===== config.mk =====
export PLATFORM = asap7
export DESIGN_NAME = multi_insert_fifo_arbiter
export DESIGN_NICKNAME = d
export VERILOG_FILES = /design/src/rtl/multi_insert_fifo_arbiter.sv
export SDC_FILE = /design/constraint.sdc
export NUM_CORES = 1
export LEC_CHECK = 0
export BUFFER_PORTS_ARGS = -buffer_cell BUFx2_ASAP7_75t_R
export CELL_PAD_IN_SITES_DETAIL_PLACEMENT = 1
export CELL_PAD_IN_SITES_GLOBAL_PLACEMENT = 1
export CORE_AREA = 1.2 1.2 13.5 13.7
export CORNER = BC
export DETAILED_ROUTE_END_ITERATION = 8
export DIE_AREA = 0 0 14.7 14.9
export GPL_ROUTABILITY_DRIVEN = 0
export PLACE_DENSITY_LB_ADDON = 0.1
export REMOVE_ABC_BUFFERS = 1
export SYNTH_ARGS = -nofsm -noshare
export SYNTH_HDL_FRONTEND = slang
export SYNTH_SLANG_ARGS = --single-unit

===== constraint.sdc =====
# times in ps, capacitances in fF
create_clock -name clk -period 680 [get_ports clk]
set_input_delay 68 -clock clk [delete_from_list [all_inputs] [get_ports clk]]
set_output_delay 68 -clock clk [all_outputs]
set_load 2 [all_outputs]

===== src/rtl/multi_insert_fifo_arbiter.sv =====
// Round-robin, packet-granular arbiter that shares one multi-insert FIFO
// write port between several AXI4-Stream producers. The winner's beats
// pass through combinationally. A packet only starts when the FIFO has
// enough free entries for it.
//
// state  | meaning
// IDLE   | no owner; choose the next source when admission allows
// LOCKED | grant holds the owner; its beats flow until tlast is accepted
module multi_insert_fifo_arbiter #(
  parameter int unsigned NUM_SOURCES = 4,
  parameter int unsigned DATA_WIDTH  = 8,
  parameter int unsigned FACTOR      = 4,
  parameter int unsigned DEPTH       = 64,
  parameter int unsigned ADMIT_SLOTS = 16
) (
  input  logic                                      clk,
  input  logic                                      rst_n,
  input  logic [NUM_SOURCES*FACTOR*DATA_WIDTH-1:0]  s_tdata,
  input  logic [NUM_SOURCES*FACTOR*DATA_WIDTH/8-1:0] s_tkeep,
  input  logic [NUM_SOURCES-1:0]                    s_tlast,
  input  logic [NUM_SOURCES-1:0]                    s_tvalid,
  output logic [NUM_SOURCES-1:0]                    s_tready,
  output logic [FACTOR*DATA_WIDTH-1:0]              m_tdata,
  output logic [FACTOR*DATA_WIDTH/8-1:0]            m_tkeep,
  output logic                                      m_tlast,
  output logic                                      m_tvalid,
  input  logic                                      m_tready,
  input  logic [$clog2(DEPTH):0]                    filling_level,
  output logic [NUM_SOURCES-1:0]                    grant,
  output logic                                      busy,
  output logic [31:0]                               pkt_count
);

  localparam int unsigned BW = FACTOR * DATA_WIDTH;
  localparam int unsigned KW = BW / 8;
  localparam int unsigned IW = $clog2(NUM_SOURCES);
  localparam int unsigned LW = $clog2(DEPTH) + 1;
  localparam logic [LW-1:0] ADMIT_MAX = LW'(DEPTH - ADMIT_SLOTS);

  typedef enum logic {IDLE, LOCKED} state_e;

  state_e                 state_q;
  logic [NUM_SOURCES-1:0] grant_q;
  logic [IW-1:0]          owner_q;
  logic [IW-1:0]          last_q;
  logic [31:0]            pkt_count_q;

  logic                   admit;
  logic                   locked;
  logic                   hs_last;
  logic                   pick_found;
  logic [IW-1:0]          pick_idx;
  logic [NUM_SOURCES-1:0] grant_d;
  int unsigned            scan_idx;

  assign admit  = (filling_level <= ADMIT_MAX);
  assign locked = (state_q == LOCKED);

  // Round-robin scan starting just after the last finished owner.
  always_comb begin
    pick_found = 1'b0;
    pick_idx   = '0;
    scan_idx   = 0;
    for (int unsigned i = 1; i <= NUM_SOURCES; i++) begin
      scan_idx = (32'(last_q) + i) % NUM_SOURCES;
      if (!pick_found && s_tvalid[IW'(scan_idx)]) begin
        pick_found = 1'b1;
        pick_idx   = IW'(scan_idx);
      end
    end
  end

  // One-hot form of the picked source.
  always_comb begin
    grant_d           = '0;
    grant_d[pick_idx] = 1'b1;
  end

  // Unregistered data path from the owner to the FIFO input.
  always_comb begin
    m_tdata  = s_tdata[owner_q*BW +: BW];
    m_tkeep  = s_tkeep[owner_q*KW +: KW];
    m_tlast  = locked & s_tlast[owner_q];
    m_tvalid = locked & s_tvalid[owner_q];
    s_tready = locked ? (grant_q & {NUM_SOURCES{m_tready}}) : '0;
  end

  assign hs_last = m_tvalid & m_tready & m_tlast;

  // Ownership FSM: admission and arbitration in IDLE, release on tlast.
  always_ff @(posedge clk or negedge rst_n) begin
    if (!rst_n) begin
      state_q     <= IDLE;
      grant_q     <= '0;
      owner_q     <= '0;
      last_q      <= IW'(NUM_SOURCES - 1);
      pkt_count_q <= '0;
    end else begin
      case (state_q)
        IDLE: begin
          if (admit && pick_found) begin
            state_q <= LOCKED;
            grant_q <= grant_d;
            owner_q <= pick_idx;
          end
        end
        LOCKED: begin
          if (hs_last) begin
            state_q     <= IDLE;
            grant_q     <= '0;
            last_q      <= owner_q;
            pkt_count_q <= pkt_count_q + 32'd1;
          end
        end
        default: begin
          state_q <= IDLE;
          grant_q <= '0;
        end
      endcase
    end
  end

  assign grant     = grant_q;
  assign busy      = locked;
  assign pkt_count = pkt_count_q;

endmodule


===== asap7_excerpts/config.mk =====
# Excerpt of asap7/config.mk
# A value set with ?= is a default, which the design's own settings replace.
export DONT_USE_CELLS          = *x1p*_ASAP7* *xp*_ASAP7*
export DONT_USE_CELLS          += SDF* ICG*
export IO_PLACER_H             ?= M4
export IO_PLACER_V             ?= M5
export MIN_ROUTING_LAYER       ?= M2
export MIN_CLK_ROUTING_LAYER   ?= M4
export MAX_ROUTING_LAYER       ?= M7

===== asap7_excerpts/tech.lef =====
# Excerpt of asap7/lef/asap7_tech_1x_201209.lef
LAYER M2
  TYPE ROUTING ;
  DIRECTION HORIZONTAL ;
  WIDTH 0.018 ;
  PITCH 0.045 0.036 ;
END M2
LAYER M3
  TYPE ROUTING ;
  DIRECTION VERTICAL ;
  PITCH 0.036 ;
  WIDTH 0.018 ;
END M3
LAYER M4
  TYPE ROUTING ;
  DIRECTION HORIZONTAL ;
  PITCH 0.048 ;
  WIDTH 0.024 ;
END M4
LAYER M5
  TYPE ROUTING ;
  DIRECTION VERTICAL ;
  PITCH 0.048 ;
  WIDTH 0.024 ;
END M5
LAYER M6
  TYPE ROUTING ;
  DIRECTION HORIZONTAL ;
  PITCH 0.064 ;
  WIDTH 0.032 ;
END M6
LAYER M7
  TYPE ROUTING ;
  DIRECTION VERTICAL ;
  PITCH 0.064 ;
  WIDTH 0.032 ;
  TYPE ROUTING ;
  DIRECTION VERTICAL ;
END M7
# Excerpt of asap7/lef/asap7sc7p5t_28_R_1x_220121a.lef
SITE asap7sc7p5t
  CLASS CORE ;
  SIZE 0.054 BY 0.270 ;
END asap7sc7p5t

===== asap7_excerpts/setRC.tcl =====
# Excerpt of asap7/setRC.tcl
# Resistance in kohm and capacitance in fF, per um of wire. Final timing uses extracted values instead.
set_layer_rc -layer M2 -resistance 4.62311E-02 -capacitance 1.84542E-01
set_layer_rc -layer M3 -resistance 3.63251E-02 -capacitance 1.53955E-01
set_layer_rc -layer M4 -resistance 2.03083E-02 -capacitance 1.89434E-01
set_layer_rc -layer M5 -resistance 1.93005E-02 -capacitance 1.71593E-01
set_layer_rc -layer M6 -resistance 1.18619E-02 -capacitance 1.76146E-01
set_layer_rc -layer M7 -resistance 1.25311E-02 -capacitance 1.47030E-01
set_wire_rc -signal -resistance 3.23151E-02 -capacitance 1.73323E-01
set_wire_rc -clock -resistance 5.13971E-02 -capacitance 1.44549E-01

===== asap7_excerpts/cells.lib =====
/* Excerpt of the cell library that the flow read, with its values unchanged. It holds, for a
   selection of cell families, the type with the most total area after synthesis (run 1). It also
   covers part of the worst setup path after synthesis (run 1). Delay tables are given for some arcs
   of that path. Units and nominal conditions, the same in each file, are given once. Other cells,
   attributes and tables are omitted. */
/* asap7/lib/NLDM/asap7sc7p5t_AO_RVT_FF_nldm_211120.lib.gz */
library (asap7sc7p5t_AO_RVT_FF_nldm_211120) {
  delay_model : table_lookup;
  capacitive_load_unit (1,ff);
  leakage_power_unit : "1pW";
  time_unit : "1ps";
  voltage_unit : "1V";
  input_threshold_pct_fall : 50;
  input_threshold_pct_rise : 50;
  nom_temperature : 0;
  nom_voltage : 0.77;
  output_threshold_pct_fall : 50;
  output_threshold_pct_rise : 50;
  slew_lower_threshold_pct_fall : 10;
  slew_lower_threshold_pct_rise : 10;
  slew_upper_threshold_pct_fall : 90;
  slew_upper_threshold_pct_rise : 90;
  operating_conditions (PVT_0P77V_0C) {
    process : 1;
    temperature : 0;
    voltage : 0.77;
  }
  cell (AO21x1_ASAP7_75t_R) {
    area : 0.08748;
    leakage_power () {
      value : 82.0151;
    }
    pin (Y) {
      direction : output;
      function : "(A1 * A2) + (B)";
      max_capacitance : 46.08;
    }
    pin (A1) {
      direction : input;
      capacitance : 0.620008;
      rise_capacitance : 0.620008;
      fall_capacitance : 0.611597;
    }
    pin (A2) {
      direction : input;
      capacitance : 0.634173;
      rise_capacitance : 0.634173;
      fall_capacitance : 0.634001;
    }
    pin (B) {
      direction : input;
      capacitance : 0.634463;
      rise_capacitance : 0.626818;
      fall_capacitance : 0.634463;
    }
  }
}
/* asap7/lib/NLDM/asap7sc7p5t_INVBUF_RVT_FF_nldm_220122.lib.gz */
library (asap7sc7p5t_INVBUF_RVT_FF_nldm_211120) {
  lu_table_template (delay_template_7x7_x1) {
    variable_1 : input_net_transition;
    variable_2 : total_output_net_capacitance;
  }
  cell (BUFx6f_ASAP7_75t_R) {
    area : 0.1458;
    pin (Y) {
      direction : output;
      function : "A";
      max_capacitance : 184.32;
      timing () {
        related_pin : "A";
        timing_sense : positive_unate;
        timing_type : combinational;
        cell_fall (delay_template_7x7_x1) {
          index_1 ("5, 10, 20, 40, 80, 160, 320");
          index_2 ("2.88, 5.76, 11.52, 23.04, 46.08, 92.16, 184.32");
          values ( \
            "11.6621, 13.293, 16.0337, 20.8956, 30.1405, 48.369, 84.7359", \
            "13.3651, 14.9841, 17.745, 22.5971, 31.841, 50.0699, 86.4332", \
            "16.4406, 18.0847, 20.795, 25.6444, 34.9128, 53.1437, 89.5148", \
            "20.8547, 22.59, 25.426, 30.38, 39.6808, 57.9089, 94.2168", \
            "27.0463, 28.9333, 31.9833, 37.1106, 46.4456, 64.7215, 101.006", \
            "35.7222, 37.8226, 41.1084, 46.4533, 55.8543, 74.0139, 110.301", \
            "48.2373, 50.5824, 54.2681, 60.1279, 69.7688, 87.9994, 124.265" \
          );
        }
      }
    }
    pin (A) {
      direction : input;
      capacitance : 1.33316;
      rise_capacitance : 1.33316;
      fall_capacitance : 1.32962;
    }
  }
}
/* asap7/lib/NLDM/asap7sc7p5t_SIMPLE_RVT_FF_nldm_211120.lib.gz */
library (asap7sc7p5t_SIMPLE_RVT_FF_nldm_250407) {
  cell (AND2x2_ASAP7_75t_R) {
    area : 0.08748;
    cell_leakage_power : 91.3895;
    leakage_power () {
      value : 91.3895;
    }
    pin (Y) {
      direction : output;
      function : "(A * B)";
      max_capacitance : 92.16;
    }
    pin (A) {
      direction : input;
      capacitance : 0.565527;
      rise_capacitance : 0.565527;
      fall_capacitance : 0.554236;
    }
    pin (B) {
      direction : input;
      capacitance : 0.577011;
      rise_capacitance : 0.576139;
      fall_capacitance : 0.577011;
    }
  }
}
/* asap7/lib/NLDM/asap7sc7p5t_SEQ_RVT_FF_nldm_220123.lib */
library (asap7sc7p5t_SEQ_RVT_FF_nldm_220123) {
  lu_table_template (delay_template_7x7) {
    variable_1 : input_net_transition;
    variable_2 : total_output_net_capacitance;
  }
  cell (DFFASRHQNx1_ASAP7_75t_R) {
    area : 0.37908;
    leakage_power () {
      value : 190.671;
    }
    pin (QN) {
      direction : output;
      function : "IQN";
      max_capacitance : 46.08;
      timing () {
        related_pin : "CLK";
        timing_sense : non_unate;
        timing_type : rising_edge;
        cell_fall (delay_template_7x7) {
          index_1 ("5, 10, 20, 40, 80, 160, 320");
          index_2 ("0.72, 1.44, 2.88, 5.76, 11.52, 23.04, 46.08");
          values ( \
            "36.5224, 40.4407, 46.7566, 56.3899, 71.9257, 99.6584, 153.253", \
            "38.0546, 41.9779, 48.2945, 57.9249, 73.4601, 101.169, 154.744", \
            "40.8568, 44.7739, 51.0991, 60.73, 76.2625, 103.966, 157.508", \
            "45.0069, 48.9207, 55.2367, 64.8754, 80.4174, 108.155, 161.747", \
            "50.5199, 54.4289, 60.7485, 70.3828, 85.9414, 113.695, 167.257", \
            "57.7569, 61.6462, 67.9493, 77.5765, 93.1119, 120.851, 174.49", \
            "66.8251, 70.6945, 76.9778, 86.5942, 102.135, 129.85, 183.41" \
          );
        }
      }
    }
    pin (CLK) {
      direction : input;
      capacitance : 0.503152;
      rise_capacitance : 0.503152;
      fall_capacitance : 0.502958;
    }
    pin (D) {
      direction : input;
      capacitance : 0.623429;
      rise_capacitance : 0.623429;
      fall_capacitance : 0.620511;
    }
    pin (RESETN) {
      direction : input;
      capacitance : 0.802909;
      rise_capacitance : 0.802909;
      fall_capacitance : 0.800303;
    }
    pin (SETN) {
      direction : input;
      capacitance : 1.16446;
      rise_capacitance : 1.16211;
      fall_capacitance : 1.16446;
    }
    ff (IQN,IQNN) {
      clear : "!SETN";
      clocked_on : "CLK";
      next_state : "!D";
      preset : "!RESETN";
    }
  }
}

Use of the excerpt's cells after synthesis (run 1)
{ "synth_cell_usage": {"columns": ["lib_cell", "n", "area_um2"], "rows": [
  ["DFFASRHQNx1", 41, 15.542],
  ["AO21x1", 84, 7.348],
  ["AND2x2", 82, 7.173],
  ["BUFx6f", 1, 0.146],
  ["other types (22)", 250, 23.124],
  ["all cells", 458, 53.334]
]} }

Slew, load and delay along the worst setup path after synthesis (run 1)
OpenSTA, ideal clock, no wires.
{ "synth_path_start": {"path_kind": "register -> register", "launch_clk_at_ps": 0.0} }
{ "synth_arcs": {"columns": ["lib_cell", "arc", "edge_in_out", "in_slew_ps", "fanout", "output_load_fF", "arc_delay_ps"], "rows": [
  ["DFFASRHQNx1", "CLK to QN", "rise to fall", 0.0, 5, 3.94, 48.8],
  ["OR4x1", "B to Y", "fall to fall", 31.8, 5, 3.48, 38.4],
  ["OR5x1", "E to Y", "fall to fall", 23.9, 3, 2.39, 40.8],
  ["OR3x2", "C to Y", "fall to fall", 20.4, 4, 3.06, 30.3],
  ["BUFx6f", "A to Y", "fall to fall", 14.6, 10, 6.43, 16.7],
  ["OR5x1", "D to Y", "fall to fall", 9.0, 1, 1.70, 35.9],
  ["XNOR2x1", "B to Y", "fall to rise", 16.9, 1, 0.62, 9.6]
]} }
{ "synth_path_end": {"arrival_ps": 220.6, "required_ps": 664.7, "setup_slack_ps": 444.1} }

==> results of run 1 <==
-- layout by cell type, fill, tap and decap left out, types with 2 or more instances in the layout --
cell and instances:
BUFx2 240, XNOR2x1 7, NOR2x1 4, OR3x1 13, AOI22x1 2, BUFx4 5
AOI21x1 2, OA21x2 40, XNOR2x2 22, OR5x1 6, OR2x2 42, AO32x1 5
AO21x1 84, AND2x2 82, DFFASRHQNx1 41, OR4x1 16, TIEHIx1 41, AND3x1 7
INVx1 47, OAI21x1 2, OA211x2 2
-- registers in the layout, summed over array words and instances (netlist names) --
register / flops
busy: 1
grant: 4
last_q: 2
owner_q: 2
pkt_count: 32
-- layout make-up --
class / instances / area (um2)
clock buffers: 6 / 0.744
clock inverters: 1 / 0.0729
fillers: 1177 / 74.9
inverters: 48 / 2.11
multi-input cells: 340 / 33.5
flip-flops and latches: 41 / 15.5
well taps: 90 / 2.62
tie cells: 41 / 1.79
repair buffers: 241 / 17.6
-- stage by stage --
stage          utilization, %  cell area (um2)  setup slack, ps  total power, mW
3_3_place_gp             49.1             73.2              212            0.583
2_1_floorplan               -             53.0              130            0.461
5_1_grt                  49.7             74.0              177            0.669
3_5_place_dp             49.1             73.2              208            0.587
4_1_cts                  49.7             74.0              204            0.644
6_report                 49.7             74.0              204            0.640
-- cell families after synthesis --
group,after synthesis,share of synthesized area (%)
and+or+nand+nor,173,29.3
AOI/OAI and AO/OA,138,24.6
other,1,0.0820
xor gates and xnor gates,29,8.91
DFF,41,29.1
buffers and inverters,76,7.93
-- report_power, final --
part / switching [mW] / leakage (nW) / total, mW / internal (mW)
Clock: 0.0291 / 0.658 / 0.0574 / 0.0283
Sequential: 0.0191 / 4.40 / 0.100 / 0.0810
Combinational: 0.208 / 39.0 / 0.482 / 0.274
Total: 0.256 / 44.0 / 0.640 / 0.384
-- routing by layer --
layer	vias to the layer above	global-route usage, %	share of wire (%)
M5	0	4.06	7.2
M6	0	0	0
M7	-	0	0
M2	2656	20.4	37
M4	118	3.95	14
M1	1986	-	-
M3	362	16.9	42
-- critical path, delay by kind of cell, from the launching register on --
family,cells,cell delay (ps)
buf+inv,1,141
simple gates,3,151
xor+xnor,1,22
compound gates,1,12
flops,1,117
-- path summary, 6_finish.rpt --
| check | startpoint | to | slack, ps | cells after the start |
|---|---|---|---|---|
| min in group asynchronous | rst_n | pkt_count[26] | 47 | 1 |
| min | pkt_count[31] | pkt_count[31] | 43 | 2 |
| max | owner_q[1] | pkt_count[26] | 204 | 6 |
| max in group asynchronous | rst_n | last_q[0] | 574 | 1 |
| min reg2reg | pkt_count[31] | pkt_count[31] | 43 | 2 |
| max reg2reg | owner_q[1] | pkt_count[26] | 204 | 6 |
==> metrics.txt, run 1 <==
total track usage=9.22%; Worst-Skew Late Latency=42 ps; wire length on M2=635 um; M4 WL post-DR=244 um; Ys Warns=1; setup tns final=0 ps; Layout area overhead=38.7%; Primary FF master, synth=DFFASRHQNx1; Max-Cap Viols=0; Die Width=14.7 um; global route overflow=0; routed wire length=1.73 mm; DR pass1 iterations=3; Num CTS Buffers=5; detailed router's first-iteration violation count=106; crit path DAT=505 ps; drt wl/cell=2.14 um; layout cell share with drive strength beyond 1=61.0%; synth top area cells=DFFASRHQNx1 (29%), AO21x1 (14%), AND2x2 (13%); Max VDD drop=0.00164 V; hold slack=42.5 ps; status=completed; antenna diode count=0; Least-Margin Pin Slew=223 ps; Seq cells post-synth=41; Buffers on Ports=240; Fin. Hold Viols=0; period utilization=70.0%; Detail Placement HPWL=1.39 mm; Setup Fix Bufs, Post-CTS=0; Commonest cells post-synth=AO21x1 (84), AND2x2 (82), INVx1 (48); Finished Layout Cells=808; largest net degree at the start of global routing=78; Yosys cell types=26; number of remaining DRC errors=0; clk buf depth=2; Die Y=14.9 um; max-slew violations=0; # resized after CTS=0; Syn Area/Cell=0.116 um2; vias=5122; H-tree level count=2; Synth Instances=458; minimum clock period=476 ps; CP Data Required Time=709 ps; unrepaired setup endpoints after global routing=false; Initial Util=35.8%; crit path max-delay cell type=INVx1; Synth top area share=29.1%; vias in the first global route=5050; synthesized area=53.3 um2; Worst setup SP type=flop; clk sinks=41; cells along the critical path=INVx1, AND3x1, AOI22x1, OR3x1, OR5x1, XNOR2x2; vias per cell=6.34; Hold Buf Count CTS=0; Clock Pin Slew Worst Setup and Hold Paths=17 ps; WS Path Type=flop to flop; top-count cell post-synth=AO21x1; Worst Skew=2.54 ps; I/O Pins=241; Nets=880; M3 WL post-DR=722 um; Leakage Power=44.0 nW; Post-synth ARST share=100%; worst min path class=flop to flop; critical-path maximum fanout=41; Final setup viols=0; CTS tree=built; max incr delay on CP=141 ps; Pwr per Cell Area=8650 nW/um2; Final ANT Viol Nets=0; Slew headroom=30.2%; FMAX=2100 MHz; crit end category=flop; cell accounting for the most synthesized area=DFFASRHQNx1; site row count=45; Post-Place Cells=801; core area=149 um2; Seq/Total Area, Yosys=29.1%; CTS Root Cell=BUFx4; first-pass GRT wire length=2.61 mm; full die area=219 um2
Power figures use the tool's default switching activity.
==> run 2, diff against run 1 <==
--- a/config.mk
+++ b/config.mk
@@ -5,13 +5,14 @@
 export SDC_FILE = /design/constraint.sdc
 export NUM_CORES = 1
 export LEC_CHECK = 0
+export ABC_AREA = 1
 export BUFFER_PORTS_ARGS = -buffer_cell BUFx2_ASAP7_75t_R
 export CELL_PAD_IN_SITES_DETAIL_PLACEMENT = 1
 export CELL_PAD_IN_SITES_GLOBAL_PLACEMENT = 1
-export CORE_AREA = 1.2 1.2 13.5 13.7
+export CORE_AREA = 1.2 1.2 15.7 15.9
 export CORNER = BC
 export DETAILED_ROUTE_END_ITERATION = 8
-export DIE_AREA = 0 0 14.7 14.9
+export DIE_AREA = 0 0 16.9 17.1
 export GPL_ROUTABILITY_DRIVEN = 0
 export PLACE_DENSITY_LB_ADDON = 0.1
 export REMOVE_ABC_BUFFERS = 1
==> constraint.sdc (replaced) <==
# times in ps, capacitances in fF
create_clock -name clk -period 432 [get_ports clk]
set_input_delay 43.2 -clock clk [delete_from_list [all_inputs] [get_ports clk]]
set_output_delay 43.2 -clock clk [all_outputs]
set_load 2 [all_outputs]
==> run 2 against run 1 <==
  * Utilization is 6.7 points lower
  * Non-clock buffer count is 3 higher
  * Sequential power grew to 2.5 times the previous value
  * Synthesized cell count is 35% higher
  * Global-route usage is 0.54 points lower
  * Combinational power is 140% higher
  * Hold slack worse by 17 ps
  * Setup slack worse by 100 ps
  * Count of clock-buffer cells in the layout is 2 higher
  * Critical endpoint is now m_tdata[5]
  * Largest power group unchanged
  * Clock power is 99% higher
  * Clock skew is 0.38 ps higher
==> metrics.txt, run 2 <==
status=completed; Nets=1036 (+18%); Post-synth ARST share=100% (unchanged); crit path DAT=284 ps (-221 ps); Fin. Hold Viols=0 (unchanged); Max VDD drop=0.00542 V (+230%); antenna diode count=0 (unchanged); critical-path maximum fanout=26 (-37%); unrepaired setup endpoints after global routing=false; M4 WL post-DR=285 um (+17%); Multi-input gate area=44.7 um2 (+33%); crit end category=output pin; drt wl/cell=2.19 um (+2.4%); cell accounting for the most synthesized area=DFFASRHQNx1; cells along the critical path=BUFx3, AOI21x1, INVx1, AO21x1, AND2x2, BUFx2; number of remaining DRC errors=0 (unchanged); Initial Util=33.0% (-2.8 points); Die Y=17.1 um (+15%); detailed router's first-iteration violation count=91 (-14%); Finished Cell Area=88.6 um2 (+20%); worst r2r dst=pkt_count[16]; routed wire length=2.15 mm (+24%); vias per cell=6.38 (+0.65%); Worst R2R Setup Slack=127 ps (-77 ps); CTS tree=built; Num CTS Buffers=5 (unchanged); Seq cells post-synth=41 (unchanged); Setup Fix Bufs, Post-CTS=0 (unchanged); first-pass GRT wire length=3.28 mm (+25%); largest net degree at the start of global routing=78 (unchanged); site row count=53 (+18%); M3 WL post-DR=887 um (+23%); synthesized area=68.1 um2 (+28%); Worst setup SP type=flop; CTS Root Cell=BUFx4; Worst-Skew Late Latency=43 ps (about the same); Fillers=1521 (+29%); top-count cell post-synth=AO21x1; Synth Instances=617 (+35%); leading cell type in the layout, fill and taps excluded=BUFx2; Buf/Inv on CP=3 (+2); minimum clock period=328 ps; Max Used Layer=M5; Synth top area share=22.8% (-6.3 points); FMAX=3050 MHz; I/O Pins=241 (unchanged); DR pass1 iterations=4 (+1); core area=206 um2 (+39%); PnR Total Power=1.52 mW (+140%); cells on worst reg2reg path=8 (+2); Clock Pin Slew Worst Setup and Hold Paths=19 ps (+2 ps); Pwr per Cell Area=17100 nW/um2 (+98%); area occupied by registers=15.5 um2 (unchanged); Ys Warns=1 (unchanged); clk sinks=41 (unchanged); commonest non-fill, non-tap cells in the layout=BUFx2 (240), AO21x1 (111), INVx1 (89); CP Data Required Time=389 ps (-320 ps); WS Path Type=flop to output pin; Detail Placement HPWL=1.78 mm (+28%); synth top area cells=DFFASRHQNx1 (23%), AO21x1 (14%), AOI21x1 (8.7%); hold slack=25.0 ps (-17.5 ps); vias=6259 (+22%); Syn Area/Cell=0.110 um2 (-5.3%); DP Area=87.5 um2 (+20%); Leakage Power=48.0 nW (+9.1%); full die area=289 um2 (+32%); Final ANT Viol Nets=0 (unchanged); FF-to-FF Start=owner_q[0]; wire length on M2=888 um (+40%); vias in the first global route=6004 (+19%); Buffers on Ports=240 (unchanged); number of flip-flops in the largest register=32 (unchanged); Yosys cell types=31 (+19%); global route overflow=0 (unchanged); Primary FF master, synth=DFFASRHQNx1; # resized after CTS=0 (unchanged); Seq/Total Area, Yosys=22.8% (-6.3 points); Commonest cells post-synth=AO21x1 (111), INVx1 (89), NAND2x1 (58); PnR worst setup slack=104 ps (-99.6 ps); layout cell share with drive strength beyond 1=40.6% (-20 points); crit path max-delay cell type=DFFASRHQNx1; Slew headroom=53.0% (+23 points); Die Width=16.9 um (+15%); max incr delay on CP=98 ps (-43 ps); H-tree level count=2 (unchanged); period utilization=75.8%; Worst path top cell family by delay=flip-flops; Final setup viols=0 (unchanged); clk buf depth=2 (unchanged); max-slew violations=0 (unchanged); Least-Margin Pin Slew=150 ps (-72.9 ps); Hold Buf Count CTS=0 (unchanged); Layout area overhead=30.2%; Max-Cap Viols=0 (unchanged); Worst Skew=2.92 ps (+0.379 ps); total track usage=8.68% (-0.54 points); worst min path class=input port to async pin; Post-Place Worst Slack=130 ps (-78.8 ps)
run 2: how the worst max path moves through the flow:
stage          startpoint            end  slack [ps]  cells past startpoint
6_report       owner_q[1]     m_tdata[5]         104                      6
5_1_grt        owner_q[1]     m_tdata[5]          94                      6
4_1_cts        owner_q[1]    m_tdata[17]         105                      6
3_5_place_dp   owner_q[0]  pkt_count[16]         130                      8
3_3_place_gp   owner_q[0]  pkt_count[16]         136                      8
2_1_floorplan  owner_q[0]       grant[3]        -136                      9
run 2: final cells by class:
class | instances | area share (%)
sequential | 41 | 17.5
inverter | 98 | 5.02
tie | 41 | 2.02
timing repair buffer | 244 | 20.2
clock buffer | 8 | 1.23
tap | 106 | 3.49
multi-input combinational | 443 | 50.5
run 2: metrics by stage:
| stage | setup TNS (ps) | utilization [%] | std cells |
|---|---|---|---|
| after global routing | 0 | 43.0 | 981 |
| after CTS | 0 | 43.0 | 981 |
| after floorplan | -4507 | - | 623 |
| final | 0 | 43.0 | 981 |
| after global placement | 0 | 42.4 | 973 |
| after detailed placement | 0 | 42.4 | 973 |
run 2: kinds of logic after synthesis:
family	Yosys count	share of synthesized area, %
simple gates	219	31.1
compound gates	205	30.1
buf+inv	132	11.4
flops	41	22.8
xor+xnor	19	4.54
other cells	1	0.0643
run 2: power by group:
part           internal [mW]  total, mW  switching [mW]
Combinational          0.543       1.15           0.611
Clock                 0.0641      0.114          0.0499
Sequential             0.177      0.250          0.0734
Total                  0.784       1.52           0.734
run 2: routing by layer:
layer	GRT usage [%]	up-vias
M1	-	2441
M2	21.0	3327
M3	15.8	403
M4	3.48	88
M5	2.27	0
M6	0	0
M7	0	-
==> run 3, diff against run 2 <==
==> constraint.sdc (replaced) <==
# times in ps, capacitances in fF
create_clock -name clk -period 270 [get_ports clk]
set_input_delay 27 -clock clk [delete_from_list [all_inputs] [get_ports clk]]
set_output_delay 27 -clock clk [all_outputs]
set_load 2 [all_outputs]
==> run 3 against run 2 <==
  * First-iteration DRC count shrank 8.8%
  * Design area increased by 1.8%
  * Register-to-register slack got worse by 100 ps
  * Largest cell class unchanged
  * Largest power group unchanged
==> metrics.txt, run 3 (synthesis results as in run 2) <==
worst min path class=input port to async pin; minimum clock period=266 ps; leading cell type in the layout, fill and taps excluded=BUFx2; Num CTS Buffers=5 (unchanged); critical-path maximum fanout=36 (+38%); Die Y=17.1 um (unchanged); sw frac=48.8% (+0.47 points); H-tree level count=2 (unchanged); detailed router's first-iteration violation count=83 (-8.8%); Layout area overhead=32.6%; max incr delay on CP=58 ps (-40 ps); Flop pwr share=14.9% (-1.6 points); full die area=289 um2 (unchanged); crit end category=output pin; Clock Pin Slew Worst Setup and Hold Paths=21 ps (+2 ps); Detail Placement HPWL=1.84 mm (+3.6%); core area=206 um2 (unchanged); CTS tree=built; antenna diode count=0 (unchanged); vias in the first global route=6039 (+0.58%); vias=6283 (+0.38%); Clock Power Share=5.7% (-1.8 points); Pwr per Cell Area=27300 nW/um2 (+60%); Post-Place Worst Slack=26.5 ps (-103 ps); FMAX=3770 MHz; CTS Root Cell=BUFx4; number of remaining DRC errors=0 (unchanged); commonest non-fill, non-tap cells in the layout=BUFx2 (240), AO21x1 (111), INVx1 (89); M4 Usage GRT=3.52% (+0.041 points); total track usage=8.83% (+0.15 points); crit path DAT=239 ps (-46 ps); Pint=1.26 mW (+61%); PnR worst setup slack=4.50 ps (-99.9 ps); Post-Place Cells=982 (+0.92%); vias per cell=6.31 (-1.1%); period utilization=98.3%; DR pass1 iterations=4 (unchanged); routing usage on M3=16.9% (+1.1 points); Final setup viols=0 (unchanged); status=completed; Comb power frac=79.4% (+3.4 points); CP Data Required Time=243 ps (-146 ps); Die Width=16.9 um (unchanged); busiest grt layer=M2; Leakage Power=49.7 nW (+3.4%); Fin. Hold Viols=0 (unchanged); number of flip-flops in the largest register=32 (unchanged); Least-Margin Pin Slew=95.0 ps (-55.4 ps); I/O Pins=241 (unchanged); Worst Skew=3.08 ps (+0.161 ps); Initial Util=33.0% (unchanged); clk buf depth=2 (unchanged); Worst R2R Setup Slack=24 ps (-103 ps); Slew headroom=70.3% (+17 points); Buffers on Ports=240 (unchanged); Max-Cap Viols=0 (unchanged); Worst-Skew Late Latency=44 ps (about the same); routed wire length=2.20 mm (+2.7%); Worst setup SP type=flop; P_sw=1.20 mW (+64%); layout cell share with drive strength beyond 1=41.6% (+1.0 points); global route overflow=0 (unchanged); Final ANT Viol Nets=0 (unchanged); Nets=1051 (+1.4%); first-pass GRT wire length=3.32 mm (+1.3%); site row count=53 (unchanged); WS Path Type=flop to output pin; drt wl/cell=2.21 um (+1.2%); Finished Layout Cells=996 (+1.5%); max-slew violations=0 (unchanged); cells along the critical path=BUFx3, BUFx3, BUFx16f, AO21x1, AO21x1, AND2x2, BUFx2; Max VDD drop=0.00784 V (+45%); GRT M2 Usage=20.8% (-0.18 points); Fillers=1553 (+2.1%); largest net degree at the start of global routing=73 (-6.4%); clk sinks=41 (unchanged); crit path max-delay cell type=DFFASRHQNx1
run 3: cell types whose count changed in the layout (fill, tap and decap cells not counted), sizes merged:
cell and delta:
INV +3, BUF +12
run 3: layer usage:
layer / wire length [um] / share of wire, %
M2: 875 / 40
M4: 295 / 13
M6: 0 / 0
M7: 0 / 0
M5: 71 / 3.2
M3: 962 / 44
run 3: worst paths after layout:
path	from	to	cells past startpoint
hold reg to reg	pkt_count[21]	pkt_count[21]	1
max in group asynchronous	rst_n	pkt_count[22]	3
setup reg to reg	owner_q[0]	pkt_count[9]	9
min in group clk	filling_level[3]	owner_q[1]	6
setup / recovery	owner_q[0]	m_tdata[3]	7
hold / removal	rst_n	pkt_count[11]	2
run 3: per-stage QoR:
step	total power [mW]	util [%]	setup TNS [ps]	area [um2]	hold slack, ps
after CTS	2.46	43.5	0	89.7	3.00
after detailed placement	2.31	42.9	0	88.6	40.5
after global placement	2.29	42.9	0	88.6	39.3
final	2.47	43.7	0	90.3	0.685
after global routing	2.58	43.7	-4.90	90.3	0.688
after floorplan	1.88	-	-16376	66.5	1.21
run 3: power by group through the flow:
stage,clock network [mW],registers [mW],logic (mW)
floorplan,0,0.495,1.38
global placement,0,0.374,1.92
detailed placement,0,0.376,1.93
CTS,0.145,0.368,1.95
global route,0.150,0.373,2.05
finish,0.142,0.366,1.96
run 3: final cells by class:
| class | count | area, um2 | share of cell area, % |
|---|---|---|---|
| Tap cell | 106 | 3.09 | 3.42 |
| Timing Repair Buffer | 259 | 19.9 | 22.0 |
| Clock buffer | 5 | 0.510 | 0.565 |
| Sequential cell | 41 | 15.5 | 17.2 |
| Multi-Input combinational cell | 443 | 44.7 | 49.6 |
| Clock inverter | 3 | 0.262 | 0.291 |
| Tie cell | 41 | 1.79 | 1.99 |
| Inverter | 98 | 4.45 | 4.93 |
run 3: what timing repair did:
action	CTS	global route
hold buffers	1	0
pin swaps	0	4
setup buffers	2	2
endpoints found under the hold margin	18	0
endpoints found under the setup margin	30	30
resized for setup	2	7
gates cloned	0	1
run 3: critical path, delay by kind of cell, from the launching register on:
family                 cells  cell delay [ps]
AND/OR/NAND/NOR            1               15
buffers and inverters      4               77
AO/OA/AOI/OAI              2               37
flip-flops                 1               58
